[src/rtl/scan_io_harness.sv]
// Serial scan harness: captures a DUT output bus into a shift register, shifts it out
// LSB-first at tester pace, and loads shifted-in data into a separate update register.
module scan_io_harness #(
   parameter int              IN_W      = 111,
   parameter int              OUT_W     = 111,
   parameter logic [IN_W-1:0] RESET_VAL = '0
) (
   input  logic             clk,
   input  logic             aresetn,
   input  logic             cmd_valid,
   output logic             cmd_ready,
   input  logic [1:0]       cmd_op,
   input  logic             abort,
   input  logic             step,
   input  logic             si,
   output logic             so,
   output logic             busy,
   output logic             done,
   output logic [IN_W-1:0]  dut_in,
   input  logic [OUT_W-1:0] dut_out
);

   localparam int L  = (IN_W > OUT_W) ? IN_W : OUT_W;
   localparam int CW = $clog2(L + 1);
   localparam logic [CW-1:0] LAST = CW'(L - 1);

   localparam logic [1:0] OP_CAPTURE = 2'b00;
   localparam logic [1:0] OP_SHIFT   = 2'b01;
   localparam logic [1:0] OP_UPDATE  = 2'b10;
   localparam logic [1:0] OP_CSU     = 2'b11;

   typedef enum logic [1:0] {
      S_IDLE  = 2'b00,
      S_CAP   = 2'b01,
      S_SHIFT = 2'b10,
      S_UPD   = 2'b11
   } state_t;

   state_t          state;
   logic [L-1:0]    sr;
   logic [L-1:0]    sr_shifted;
   logic [IN_W-1:0] upd;
   logic [CW-1:0]   cnt;
   logic [1:0]      op_r;
   logic            done_r;

   // Written as shift-then-insert so that a one-bit register (L == 1) is still legal.
   always_comb begin
      sr_shifted        = sr >> 1;
      sr_shifted[L-1]   = si;
   end

   always_ff @(posedge clk or negedge aresetn) begin
      if (!aresetn) begin
         state  <= S_IDLE;
         sr     <= '0;
         upd    <= RESET_VAL;
         cnt    <= '0;
         op_r   <= OP_CAPTURE;
         done_r <= 1'b0;
      end else begin
         done_r <= 1'b0;
         if (abort) begin
            // Partial shift data is kept in sr; the update register is left alone.
            state <= S_IDLE;
            cnt   <= '0;
         end else begin
            case (state)
               S_IDLE: begin
                  if (cmd_valid) begin
                     op_r <= cmd_op;
                     case (cmd_op)
                        OP_SHIFT: begin
                           state <= S_SHIFT;
                           cnt   <= '0;
                        end
                        OP_UPDATE: state <= S_UPD;
                        default:   state <= S_CAP;
                     endcase
                  end
               end
               S_CAP: begin
                  sr[OUT_W-1:0] <= dut_out;
                  if (op_r == OP_CSU) begin
                     state <= S_SHIFT;
                     cnt   <= '0;
                  end else begin
                     state  <= S_IDLE;
                     done_r <= 1'b1;
                  end
               end
               S_SHIFT: begin
                  if (step) begin
                     sr  <= sr_shifted;
                     cnt <= cnt + CW'(1);
                     if (cnt == LAST) begin
                        if (op_r == OP_CSU) begin
                           state <= S_UPD;
                        end else begin
                           state  <= S_IDLE;
                           done_r <= 1'b1;
                        end
                     end
                  end
               end
               S_UPD: begin
                  upd    <= sr[IN_W-1:0];
                  state  <= S_IDLE;
                  done_r <= 1'b1;
               end
               default: state <= S_IDLE;
            endcase
         end
      end
   end

   assign cmd_ready = (state == S_IDLE);
   assign busy      = (state != S_IDLE);
   assign done      = done_r;
   assign so        = sr[0];
   assign dut_in    = upd;

endmodule
[config.mk]
export PLATFORM = ihp-sg13g2
export DESIGN_NAME = scan_io_harness
export DESIGN_NICKNAME = d
export VERILOG_FILES = /design/src/rtl/scan_io_harness.sv
export SDC_FILE = /design/constraint.sdc
export NUM_CORES = 1
export LEC_CHECK = 0
export ABC_AREA = 0
export BUFFER_PORTS_ARGS = -buffer_cell sg13g2_buf_1
export CAP_MARGIN = 20
export CORE_MARGIN = 20
export CORE_UTILIZATION = 45
export DETAILED_ROUTE_END_ITERATION = 7
export PLACE_DENSITY = 0.82
export RECOVER_POWER = 100
export SLEW_MARGIN = 20
export SYNTH_ARGS = -nofsm -noshare
export SYNTH_HDL_FRONTEND = slang
export SYNTH_SLANG_ARGS = --single-unit
export TNS_END_PERCENT = 1
[constraint.sdc]
create_clock -name clk -period 1.1 [get_ports clk]
set_input_delay 0 -clock clk [delete_from_list [all_inputs] [get_ports clk]]
set_output_delay 0 -clock clk [all_outputs]
set_load 0.05 [all_outputs]
# Word-level counts from Yosys, hierarchy flattened

Index checks and enable logic that the tools add are counted.

Add/subtract/negate cells: 1
Reduce and logical (&&, ||, !) cells: 9
Bitwise gates (word level): 1
Equality and inequality tests: 13
Multiplexer cells: 21

Operators by type and width:

| cell                  | count |
|---|---|
| $pmux W111 S2         | 1 |
| $mux W111             | 1 |
| $mux W7               | 5 |
| $pmux W7 S3           | 1 |
| $mux W2               | 6 |
| $ne A3 B3 Y1 const B  | 3 |
| $reduce_and A3 Y1     | 3 |
| $eq A2 B2 Y1 const B  | 4 |
| $pmux W2 S4           | 1 |
| $add A7 B1 Y7 const B | 1 |
| $eq A7 B7 Y1 const B  | 1 |
| $reduce_and A5 Y1     | 1 |
| $eq A2 B1 Y1 const B  | 2 |
| $mux W1               | 4 |
| $pmux W2 S2           | 1 |
| $reduce_bool A2 Y1    | 2 |
| $reduce_bool A4 Y1    | 1 |
| $ne A3 B1 Y1 const B  | 1 |
| $ne A3 B2 Y1 const B  | 1 |
| $pmux W1 S3           | 1 |
| $logic_not A2 Y1      | 1 |
| $ne A2 B2 Y1 const B  | 1 |
| $reduce_and A2 Y1     | 1 |
| $not A1 Y1            | 1 |

Register bits: 234
Bits of input ports: 119
Output and inout bits: 115

# Longest topological paths before layout

Gate-level depths: netlist of run 1.

Word-level depth: 6
Depth in mapped cells: 8
Gate-level depth less buffers: 4

# Least setup slack after synthesis of run 1

OpenSTA, ideal clock, no wires.

Kind: register to register
From: register state[1]
To: register sr[0]
Arrival time: 1053 ps
Stages on the path, launching flop included: 9
Setup slack: -77 ps
Buffers on the path: 4
Period minus slack after synthesis: 1177 ps
Library setup time: 124 ps
Required time: 976 ps
Cells stage by stage: dfrbpq_1 > buf_16 > nor2b_2 > buf_8 > nand2_2 > a21oi_2 > buf_16 > buf_16 > mux2_1

Word-level cells in the longest chain between the ends: 3
Elaborated cells between the ends (all ways): 6
Classes of those cells: 3 x eq/ne; 1 x mux; 2 x reduce/logical

RTL lines:

| item                                                                       | line | text |
|---|---|---|
| start, declared                                                            | 39   | `state_t state;` |
| start signal, assigned                                                     | 55   | `state <= S_IDLE;` |
| start signal, assigned                                                     | 65   | `state <= S_IDLE;` |
| start signal, assigned                                                     | 74   | `state <= S_SHIFT;` |
| $eq A2 B2 Y1 / $eq A2 B1 Y1 (equally long branches)                        | 68   | `case (state)` |
| $ne A2 B2 Y1 (no source line) / $reduce_bool A2 Y1 (equally long branches) | n/a  |  |
| $reduce_and A3 Y1 (no source line)                                         | n/a  |  |
| end signal, assigned by index                                              | 83   | `sr[OUT_W-1:0] <= dut_out;` |
| end signal, assigned                                                       | 94   | `sr <= sr_shifted;` |
| end, declared                                                              | 40   | `logic [L-1:0] sr;` |

Parallel ways exist; a longest one is shown, timed or not.
A chain may end at the register's enable or synchronous reset.

# Worst setup path in the final report of run 1

From: register state[1]
To: register sr[24]

Same word-level chain as after synthesis.

==> results.md, run 1 <==
* Max Slew Vio Count at 0
* Class of the worst hold path: in -> reg
* CTS tree: done
* Final period util at 103.3%
* Routed wire per std cell at 35.04 um
* Biggest area consumer among synthesized cells: sg13g2_dfrbpq_1
* Proportion of netlist area held by the largest area contributor at 59.58%
* Clk pin slew, worst setup/hold paths at 0.03 ns
* Failing checks: negative setup slack
* Initial Utilization at 46.53%
* Worst path buffer plus inverter count at 4
* Setup Skew at 0.007716 ns
* Flops & latches, synth at 234
* List of cells traversed by the critical path: nor2b_2 > nand2_2 > a21oi_2 > buf_2 > buf_16 > buf_16 > buf_16 > mux2_1
* Clock insertion delay at the later pin of the skew report at 0.29 ns
* Yosys warns at 1
* Fin crit period at 1.136 ns
* Max-fanout violation count at 0
* Syn Nets at 812
* Number of global-route vias before repair at 7663
* Fraction of the yosys area taken by sequential cells at 59.58%
* Sequential cell area at 11470 sq um
* Final-layout fill cell count at 1846
* Total setup violations reported at the end of the flow at 17
* Area occupied by multi-input gates at 6779 sq um
* Total clock buffers created by CTS at 39
* Fraction of final layout cells with drive strength greater than 1 at 9.337%
* Port Buffer Count at 233
* Crit path top cell by count: sg13g2_buf_16
* Post-synthesis compound-gate area fraction at 0.9800%
* Max Clock Freq at 880.1 MHz
* Number of rows created at floorplan at 53
* Tap Cells at 0
* Combinational family with the most area after synthesis: multiplexers
* Floorplan core area at 41350 sq um
* Htree depth at 3
* Hold violation count in the final report at 0
* Setup CP Type: reg -> reg
* Critical path required time at 1.26 ns
* Ant. Diodes at 0
* Simple logic cell fraction of the synthesized area at 2.235%
* Xor/xnor share of the synthesized area at 0%
* Proportion of synthesized area in mux cells at 31.97%
* Slowest cell on the critical path: sg13g2_dfrbpq_2
* Max-cap violations at 0
* Ranking of synthesized cells by area: sg13g2_dfrbpq_1 60%, sg13g2_mux2_1 32%, sg13g2_buf_16 2.6%
* Maximum fanout encountered on the critical timing path at 8
* Worst hold slack at 0.01110 ns
* Vertical die dimension at 246.8 um
* Number of clock sinks at 234
* Peak VDD IR at 12.32 mV
* Least setup slack across all paths after layout at -0.03623 ns
* Total grt overflow at 0
* Root Buffer: sg13g2_buf_8
* Max Buffers Root-to-Sink at 3
* Arrival time at the worst endpoint at 1.30 ns
* CP peak stage delay at 0.19 ns
* Worst slew margin relative to its limit at 88.82%
* Maximum number of pins on one net before global-route repair at 9
* Final routed wirelength across all metal layers at 40.15 mm
* Post-detailed-placement half-perimeter wirelength at 29.29 mm
* Post-layout total power at 0.03425 W
* Via/cell ratio at 6.071
* Die Area at 60900 sq um
* RSZ-0062 raised after global routing: true
* # DRC at 0
* Power density cells at 1381 nW/um^2
* First DRT Iteration DRCs at 309
* Area of the mapped netlist at 19240 sq um
* Global-route wire length before repair at 59.94 mm
* All-Layer GR Usage at 8.579%
* Count of TritonRoute iterations in the first routing pass at 4
* Syn-to-layout area delta at 28.95%
* Static leakage power at 1279 nW
* Delay-heaviest family, CP: buffers and inverters
* Mean post-synth cell area at 27.76 sq um
* Cell count after synthesis at 693
* Type of element launching the critical path: flop
* Worst-Margin Slew at 0.2802 ns
* Critical Path End Type: flop
* Outcome: finished, violations left
* Antenna Nets Post-Route at 0
* Overall die width at 246.8 um
* Number of vias after detailed routing at 6957
* Antenna violations before repair at 0
* Io pins at 234
* Post-synthesis cell type count at 29
* Final RePlAce weighted congestion at 0.5617
* Net count reported at finish at 1264
-- cells in the final DEF (no fill, tap or decap) --
cell and instances:
sg13g2_o21ai_1 9, sg13g2_nor2_1 3, sg13g2_nor2b_1 2, sg13g2_nor3_2 1
sg13g2_and2_1 2, sg13g2_dfrbpq_2 2, sg13g2_a21oi_1 4, sg13g2_and2_2 1
sg13g2_mux2_1 339, sg13g2_buf_2 15, sg13g2_nand3_1 5, sg13g2_nor3_1 3
sg13g2_nor4_1 1, sg13g2_nand2_2 1, sg13g2_dlygate4sd3_1 84, sg13g2_buf_4 13
sg13g2_nand2_1 9, sg13g2_nor2b_2 1, sg13g2_or4_1 2, sg13g2_or2_1 1
sg13g2_a21oi_2 1, sg13g2_buf_8 34, sg13g2_buf_1 316, sg13g2_and4_1 1
sg13g2_dfrbpq_1 232, sg13g2_a22oi_1 4, sg13g2_nand2b_1 5, sg13g2_buf_16 38
sg13g2_or3_1 2, sg13g2_nand3b_1 2, sg13g2_a21o_1 1, sg13g2_nand4_1 3
sg13g2_inv_1 9
-- final cells by class --
class | count | area share, %
clock buffers | 42 | 6.889
flip-flops and latches | 234 | 46.22
repair buffers | 458 | 19.37
inverters | 9 | 0.1975
multi-input cells | 403 | 27.32
-- flip-flops by register name, indices dropped and copies added (netlist names) --
name / flops
op_r: 2
cnt: 7
dut_in: 111
sr: 111
state: 2
done: 1
-- power breakdown --
group | internal, W | switching [W] | total, W
Clock | 0.00495 | 0.00250 | 0.00745
Sequential | 0.0165 | 0.00169 | 0.0182
Combinational | 0.00401 | 0.00461 | 0.00863
Total | 0.0254 | 0.00881 | 0.0343
-- per-stage QoR --
step / instance area, sq um / setup slack (ns) / util, % / cells / setup TNS (ns)
after global routing: 24810 / -0.08524 / 60.00 / 1146 / -2.835
after global placement: 21630 / -0.02236 / 52.32 / 1011 / -0.2020
after CTS: 24880 / -0.05290 / 60.16 / 1142 / -0.9023
final: 24810 / -0.03623 / 60.00 / 1146 / -0.2247
after floorplan: 19240 / -0.03686 / - / 693 / -3.162
after detailed placement: 21650 / -0.2563 / 52.36 / 1013 / -6.605
-- Yosys cell counts (all sizes together) --
master / instances
nor2: 3
and4: 1
nand3b: 2
nand4: 3
nor3: 4
a21o: 1
dfrbpq: 234
or4: 2
a22oi: 4
or2: 1
or3: 2
a21oi: 5
nand3: 5
inv: 9
mux2: 339
nor2b: 3
nor4: 1
o21ai: 9
buf: 47
and2: 3
nand2b: 5
nand2: 10
-- logic make-up after synthesis --
| kind of cell | count (synthesis) |
|---|---|
| muxes | 339 |
| DFF | 234 |
| buffers and inverters | 56 |
| and+or+nand+nor | 45 |
| AOI/OAI and AO/OA | 19 |
-- what timing repair did --
item,CTS,global route
pin swaps,1,1
hold buffers,84,0
hold endpoints to repair,82,0
setup buffers,3,4
gates resized for setup,21,12
endpoints found under the setup margin,58,131
-- layer usage --
layer / part of all wire (%) / wire (um) / up-vias / track usage [%]
Metal1: - / - / 3590 / -
Metal2: 54 / 21680 / 3267 / 21.34
Metal3: 45 / 17890 / 100 / 13.67
Metal4: 1.5 / 584 / 0 / 0.1283
Metal5: 0 / 0 / - / 0
-- worst paths after layout --
| kind | from | end | slack, ns | cells after the start |
|---|---|---|---|---|
| hold / removal | dut_out[3] | sr[3]$_DFFE_PN0P_ | 0.01 | 3 |
| min in group asynchronous | aresetn | sr[90]$_DFFE_PN0P_ | 0.04 | 1 |
| hold reg to reg | dut_in[64]$_DFFE_PN0P_ | dut_in[64]$_DFFE_PN0P_ | 0.31 | 1 |
| max in group asynchronous | aresetn | sr[75]$_DFFE_PN0P_ | 0.24 | 4 |
| setup / recovery | state[1]$_DFFE_PN0P_ | sr[24]$_DFFE_PN0P_ | -0.04 | 8 |
| setup reg to reg | state[1]$_DFFE_PN0P_ | sr[24]$_DFFE_PN0P_ | -0.04 | 8 |
-- worst min-delay path, stage by stage --
cell and delay, ns:
sg13g2_buf_1 0.06, sg13g2_mux2_1 0.09, sg13g2_mux2_1 0.09
(Power assumes the default switching activity.)
==> inputs of run 2 (changes only) <==
- REMOVE_ABC_BUFFERS: default -> 1
==> run 2 against run 1 <==
  * The flow now finishes without violations
  * Setup slack gained 0.059 ns
  * Die area is the same
  * Routed wire length is 3.2% lower
  * First-iteration DRC count increased by 8.7%
  * Global-route usage down 0.33 points
  * Non-clock buffer count decreased by 6
  * Sequential power hardly changed
  * Critical path type unchanged
  * Largest cell class unchanged
  * Largest power group unchanged
  * Highest routed layer unchanged
==> results.md, run 2 (synthesis gave the netlist of run 1 again) <==
* Outcome: finished clean
* Antenna Nets Post-Route at 0
* Vertical die dimension at 246.8 um
* Source of the critical timing path: state[1]$_DFFE_PN0P_
* List of cells traversed by the critical path: nor2b_2 > nand2_2 > a21oi_2 > buf_8 > buf_16 > buf_8 > mux2_1
* Post-layout total power at 0.03415 W
* Placement Setup Slack at -0.2004 ns
* Final RePlAce weighted congestion at 0.5546
* Beginning of the worst register-to-register path: state[1]$_DFFE_PN0P_
* Final period util at 97.96%
* Via/cell ratio at 6.031
* Total Negative Setup Slacks at 0 ns
* Placed inst area at 21480 sq um
* Area occupied by multi-input gates at 6788 sq um
* Reg2reg setup slack at 0.02 ns
* Maximum fanout encountered on the critical timing path at 8
* Clock insertion delay at the later pin of the skew report at 0.29 ns
* Hold violation count in the final report at 0
* Maximum number of pins on one net before global-route repair at 9
* Global-route wire length before repair at 58.55 mm
* Count of TritonRoute iterations in the first routing pass at 4
* Worst slew margin relative to its limit at 89.13%
* Ant. Diodes at 0
* Peak VDD IR at 16.09 mV
* Net count reported at finish at 1258
* # DRC at 0
* Initial Utilization at 46.53%
* Leading cell type in the layout, fill and taps excluded: sg13g2_mux2_1
* Total setup violations reported at the end of the flow at 0
* Final-layout fill cell count at 1860
* Static leakage power at 1276 nW
* Highest-count cells in the layout ignoring fill and taps: 339 x sg13g2_mux2_1, 304 x sg13g2_buf_1, 232 x sg13g2_dfrbpq_1, 89 x sg13g2_dlygate4sd3_1, 41 x sg13g2_buf_16
* DR WL Metal4 at 323 um
* Arrival time at the worst endpoint at 1.24 ns
* Critical Path End Type: flop
* Clock power share at 21.9%
* Number of clock sinks at 234
* Floorplan core area at 41350 sq um
* Fin crit period at 1.078 ns
* Switching power total at 0.008690 W
* CTS tree: done
* Crit path capture: sr[80]$_DFFE_PN0P_
* Root Buffer: sg13g2_buf_8
* Total clock buffers created by CTS at 39
* Routed wire per std cell at 34.10 um
* Post-detailed-placement half-perimeter wirelength at 28.31 mm
* Metal2 wire length at 21.36 mm
* WL Metal3 at 17.19 mm
* Htree depth at 3
* Max-cap violations at 0
* Switching power as a share of total power at 25.44%
* Internal power component at 0.02546 W
* Max Buffers Root-to-Sink at 3
* Die Area at 60900 sq um
* Design area at 24870 sq um
* Class of the worst hold path: in -> reg
* Setup Skew at 0.006810 ns
* Fraction of power consumed by combinational cells at 25.1%
* Total grt overflow at 0
* First DRT Iteration DRCs at 336
* Setup CP Type: reg -> reg
* Slowest cell on the critical path: sg13g2_dfrbpq_2
* Cell depth of the worst min-delay path at 3
* Least setup slack across all paths after layout at 0.02244 ns
* Number of global-route vias before repair at 7590
* Type of element launching the critical path: flop
* CP peak stage delay at 0.20 ns
* Io pins at 234
* Max Slew Vio Count at 0
* Max Clock Freq at 928.0 MHz
* RSZ-0062 raised after global routing: true
* Worst-Margin Slew at 0.2725 ns
* Final routed wirelength across all metal layers at 38.88 mm
* Reg2Reg Capture Point: sr[80]$_DFFE_PN0P_
* Sequential cell area at 11470 sq um
* Number of rows created at floorplan at 53
* Overall die width at 246.8 um
* All-Layer GR Usage at 8.248%
* Syn-to-layout area delta at 29.27%
* Clk pin slew, worst setup/hold paths at 0.02 ns
* Max-fanout violation count at 0
* Part of the power in registers at 53.0%
* Tap Cells at 0
* Logic depth of the worst register-to-register path at 7
* Power density cells at 1373 nW/um^2
* Fraction of final layout cells with drive strength greater than 1 at 9.649%
* Port Buffer Count at 233
* Crit path top cell by count: sg13g2_buf_8
* Number of vias after detailed routing at 6875
* Antenna violations before repair at 0
* Critical path required time at 1.26 ns
[run 2: through the flow]
step | hold WS, ns | instances | util (%)
2_1_floorplan | 0.05272 | 646 | -
5_1_grt | 0.001793 | 1140 | 60.15
3_5_place_dp | 0.2172 | 1003 | 51.95
4_1_cts | 0.0001231 | 1131 | 59.53
3_3_place_gp | 0.2135 | 1002 | 51.93
6_report | 0.01006 | 1140 | 60.15
[run 2: layout make-up]
class / count / area share (%)
Inverter: 9 / 0.1970
Timing Repair Buffer: 452 / 19.54
Multi-Input combinational cell: 403 / 27.29
Clock buffer: 42 / 6.872
Sequential cell: 234 / 46.10
[run 2: repair_timing]
action                     in CTS  in global routing
pin swaps                       1                  1
setup buffers                   1                  5
hold endpoints to repair       83                  4
setup endpoints to repair      73                171
gates resized for setup         8                 26
hold buffers                   85                  4
[run 2: worst min path at each step]
stage	from	endpoint	slack (ns)
global placement	cmd_op[1]	op_r[1]$_DFFE_PN0P_	0.21
detailed placement	cmd_op[1]	op_r[1]$_DFFE_PN0P_	0.22
global route	dut_out[27]	sr[27]$_DFFE_PN0P_	0.002
finish	dut_out[0]	sr[0]$_DFFE_PN0P_	0.01
CTS	dut_out[34]	sr[34]$_DFFE_PN0P_	0.0001
floorplan	abort	state[1]$_DFFE_PN0P_	0.05
[run 2: power by group through the flow]
stage / combinational, W / sequential (W) / clock, W
2_1_floorplan: 0.00443 / 0.0216 / 0
3_3_place_gp: 0.00805 / 0.0181 / 0
3_5_place_dp: 0.00820 / 0.0182 / 0
4_1_cts: 0.00844 / 0.0181 / 0.00753
5_1_grt: 0.00908 / 0.0185 / 0.00782
6_report: 0.00857 / 0.0181 / 0.00748
[run 2: routing by layer]
metal | global-route usage [%] | vias up | part of all wire [%]
Metal5 | 0 | - | 0
Metal4 | 0 | 0 | 0.83
Metal3 | 13.16 | 72 | 44
Metal2 | 20.62 | 3216 | 55
Metal1 | - | 3587 | -
[run 2: critical path: cells and delay by family, from the launching register on]
family | cells | cell delay, ns
multiplexers | 1 | 0.16
flip-flops | 1 | 0.20
AND/OR/NAND/NOR | 2 | 0.18
AO/OA/AOI/OAI | 1 | 0.12
buffers and inverters | 3 | 0.29
==> inputs of run 3 (changes only) <==
- BUFFER_PORTS_ARGS: -buffer_cell sg13g2_buf_1 -> default
- DONT_BUFFER_PORTS: default -> 1
- PLACE_DENSITY: 0.82 -> 0.75
==> run 3 against run 2 <==
  * The flow now finishes with violations (negative hold slack, max-fanout violations)
  * Core utilization fell by 3.0 points
  * Register-to-register slack worse by 0.02 ns
  * Fmax shrank 1.5%
  * First-iteration DRC count shrank 26%
  * Setup slack got worse by 0.016 ns
  * Cell count fell by 21%
  * Sequential cell count did not move
  * Clock-buffer cell count unchanged
  * Final area down 5.0%
  * Sequential share of layout area grew 2.4 points
  * Clock power about the same
  * Critical path depth did not move
  * Critical path type unchanged
  * Critical endpoint is now sr[90]$_DFFE_PN0P_
  * Largest power group unchanged
==> results.md, run 3 (synthesis gave the netlist of run 1 again) <==
* Via/cell ratio at 6.801
* Root Buffer: sg13g2_buf_8
* RSZ-0062 raised after global routing: true
* Source of the critical timing path: state[1]$_DFFE_PN0P_
* Final std cells w/o fill at 903
* Tap Cells at 0
* Clock insertion delay at the later pin of the skew report at 0.29 ns
* Routed wire per std cell at 41.74 um
* Final period util at 99.44%
* Arrival time at the worst endpoint at 1.26 ns
* All-Layer GR Usage at 7.992%
* Port Buffer Count at 0
* Critical Path End Type: flop
* Final routed wirelength across all metal layers at 37.69 mm
* Static leakage power at 1364 nW
* Max-fanout violation count at 1
* Highest-count cells in the layout ignoring fill and taps: 339 x sg13g2_mux2_1, 232 x sg13g2_dfrbpq_1, 120 x sg13g2_dlygate4sd3_1, 44 x sg13g2_buf_16, 32 x sg13g2_buf_8
* # DRC at 0
* Die Area at 60900 sq um
* Critical path required time at 1.26 ns
* Number of vias after detailed routing at 6141
* Count of TritonRoute iterations in the first routing pass at 4
* Beginning of the worst register-to-register path: state[1]$_DFFE_PN0P_
* Class of the worst hold path: in -> async
* Clk pin slew, worst setup/hold paths at 0.03 ns
* Initial Utilization at 46.53%
* Max-cap violations at 0
* Outcome: finished, violations left
* Maximum fanout encountered on the critical timing path at 8
* Post-layout total power at 0.03359 W
* Number of rows created at floorplan at 53
* Global-route wire length before repair at 55.62 mm
* Leading cell type in the layout, fill and taps excluded: sg13g2_mux2_1
* CTS tree: done
* Max Buffers Root-to-Sink at 3
* Post-detailed-placement half-perimeter wirelength at 25.93 mm
* Final RePlAce weighted congestion at 0.5674
* Vertical die dimension at 246.8 um
* Area occupied by multi-input gates at 6791 sq um
* Overall die width at 246.8 um
* Worst-Margin Slew at 0.5488 ns
* Io pins at 234
* Peak VDD IR at 20.64 mV
* Type of element launching the critical path: flop
* Antenna Nets Post-Route at 0
* Total grt overflow at 0
* Reg2reg setup slack at 0.006 ns
* Total setup violations reported at the end of the flow at 0
* Worst slew margin relative to its limit at 78.11%
* Number of global-route vias before repair at 6688
* Antenna violations before repair at 0
* Hold violation count in the final report at 47
* Total clock buffers created by CTS at 39
* Htree depth at 3
* Sequential cell area at 11470 sq um
* Failing checks: negative hold slack, max-fanout violations
* Net count reported at finish at 1021
* Max Slew Vio Count at 0
* Placed instance count at 733
* Ant. Diodes at 0
* Setup Skew at 0.01100 ns
* Worst hold slack at -0.1389 ns
* Setup CP Type: reg -> reg
* Number of clock sinks at 234
* Maximum number of pins on one net before global-route repair at 235
* Final-layout fill cell count at 1865
* First DRT Iteration DRCs at 248
* Power density cells at 1421 nW/um^2
* Max Clock Freq at 914.2 MHz
* Floorplan core area at 41350 sq um
* Syn-to-layout area delta at 22.85%
* Fraction of final layout cells with drive strength greater than 1 at 13.51%
* Fin crit period at 1.094 ns
run 3: what timing repair did:
item,4_1_cts,5_1_grt
hold buffers,118,2
endpoints found under the setup margin,68,134
pin swaps,0,4
gates resized for setup,11,20
setup buffers,0,7
hold endpoints to repair,169,19
run 3: report_power, final:
part	total, W	internal, W	switching (W)
clock network	0.00747	0.00495	0.00251
registers	0.0208	0.0165	0.00429
logic	0.00533	0.00365	0.00168
run 3: area by class of cell:
cell class                 count  share of cell area [%]
timing repair buffer         215                   15.31
sequential                   234                   48.51
multi-input combinational    403                   28.73
clock buffer                  42                   7.231
inverter                       9                  0.2073
run 3: path summary, 6_finish.rpt:
check	endpoint	cells past startpoint
setup / recovery	sr[90]$_DFFE_PN0P_	7
hold / removal	dut_in[33]$_DFFE_PN0P_	0
min in group clk	state[1]$_DFFE_PN0P_	4
max in group asynchronous	dut_in[36]$_DFFE_PN0P_	1
setup reg to reg	sr[90]$_DFFE_PN0P_	7
hold reg to reg	dut_in[52]$_DFFE_PN0P_	1
run 3: worst max-delay path: stages, from the launching register on:
cell and delay, ns:
sg13g2_dfrbpq_2 0.20, sg13g2_buf_8 0.08, sg13g2_nand2b_2 0.11, sg13g2_a21oi_2 0.12, sg13g2_buf_8 0.13, sg13g2_buf_16 0.09
sg13g2_buf_8 0.08, sg13g2_mux2_1 0.15
run 3: layer usage:
metal | track usage [%] | wire length (um) | share of wire [%] | vias up
Metal5 | 0 | 0 | 0 | -
Metal4 | 0.07130 | 322 | 0.85 | 0
Metal3 | 12.07 | 16330 | 43 | 65
Metal1 | - | - | - | 3103
Metal2 | 20.79 | 21030 | 56 | 2973
run 3: metrics by stage:
| step | cell area, sq um | util, % | setup TNS (ns) | worst slack [ns] | hold slack, ns |
|---|---|---|---|---|---|
| after floorplan | 18280 | - | -507.45 | -2.428 | 0.05272 |
| after global placement | 19660 | 47.53 | 0 | 0.01231 | 0.06589 |
| after detailed placement | 19660 | 47.53 | -0.4526 | -0.02257 | 0.06788 |
| after CTS | 23340 | 56.45 | -0.01811 | -0.007668 | -0.08162 |
| after global routing | 23640 | 57.16 | -2.695 | -0.05676 | 0.01627 |
| final | 23640 | 57.16 | 0 | 0.006170 | -0.1389 |
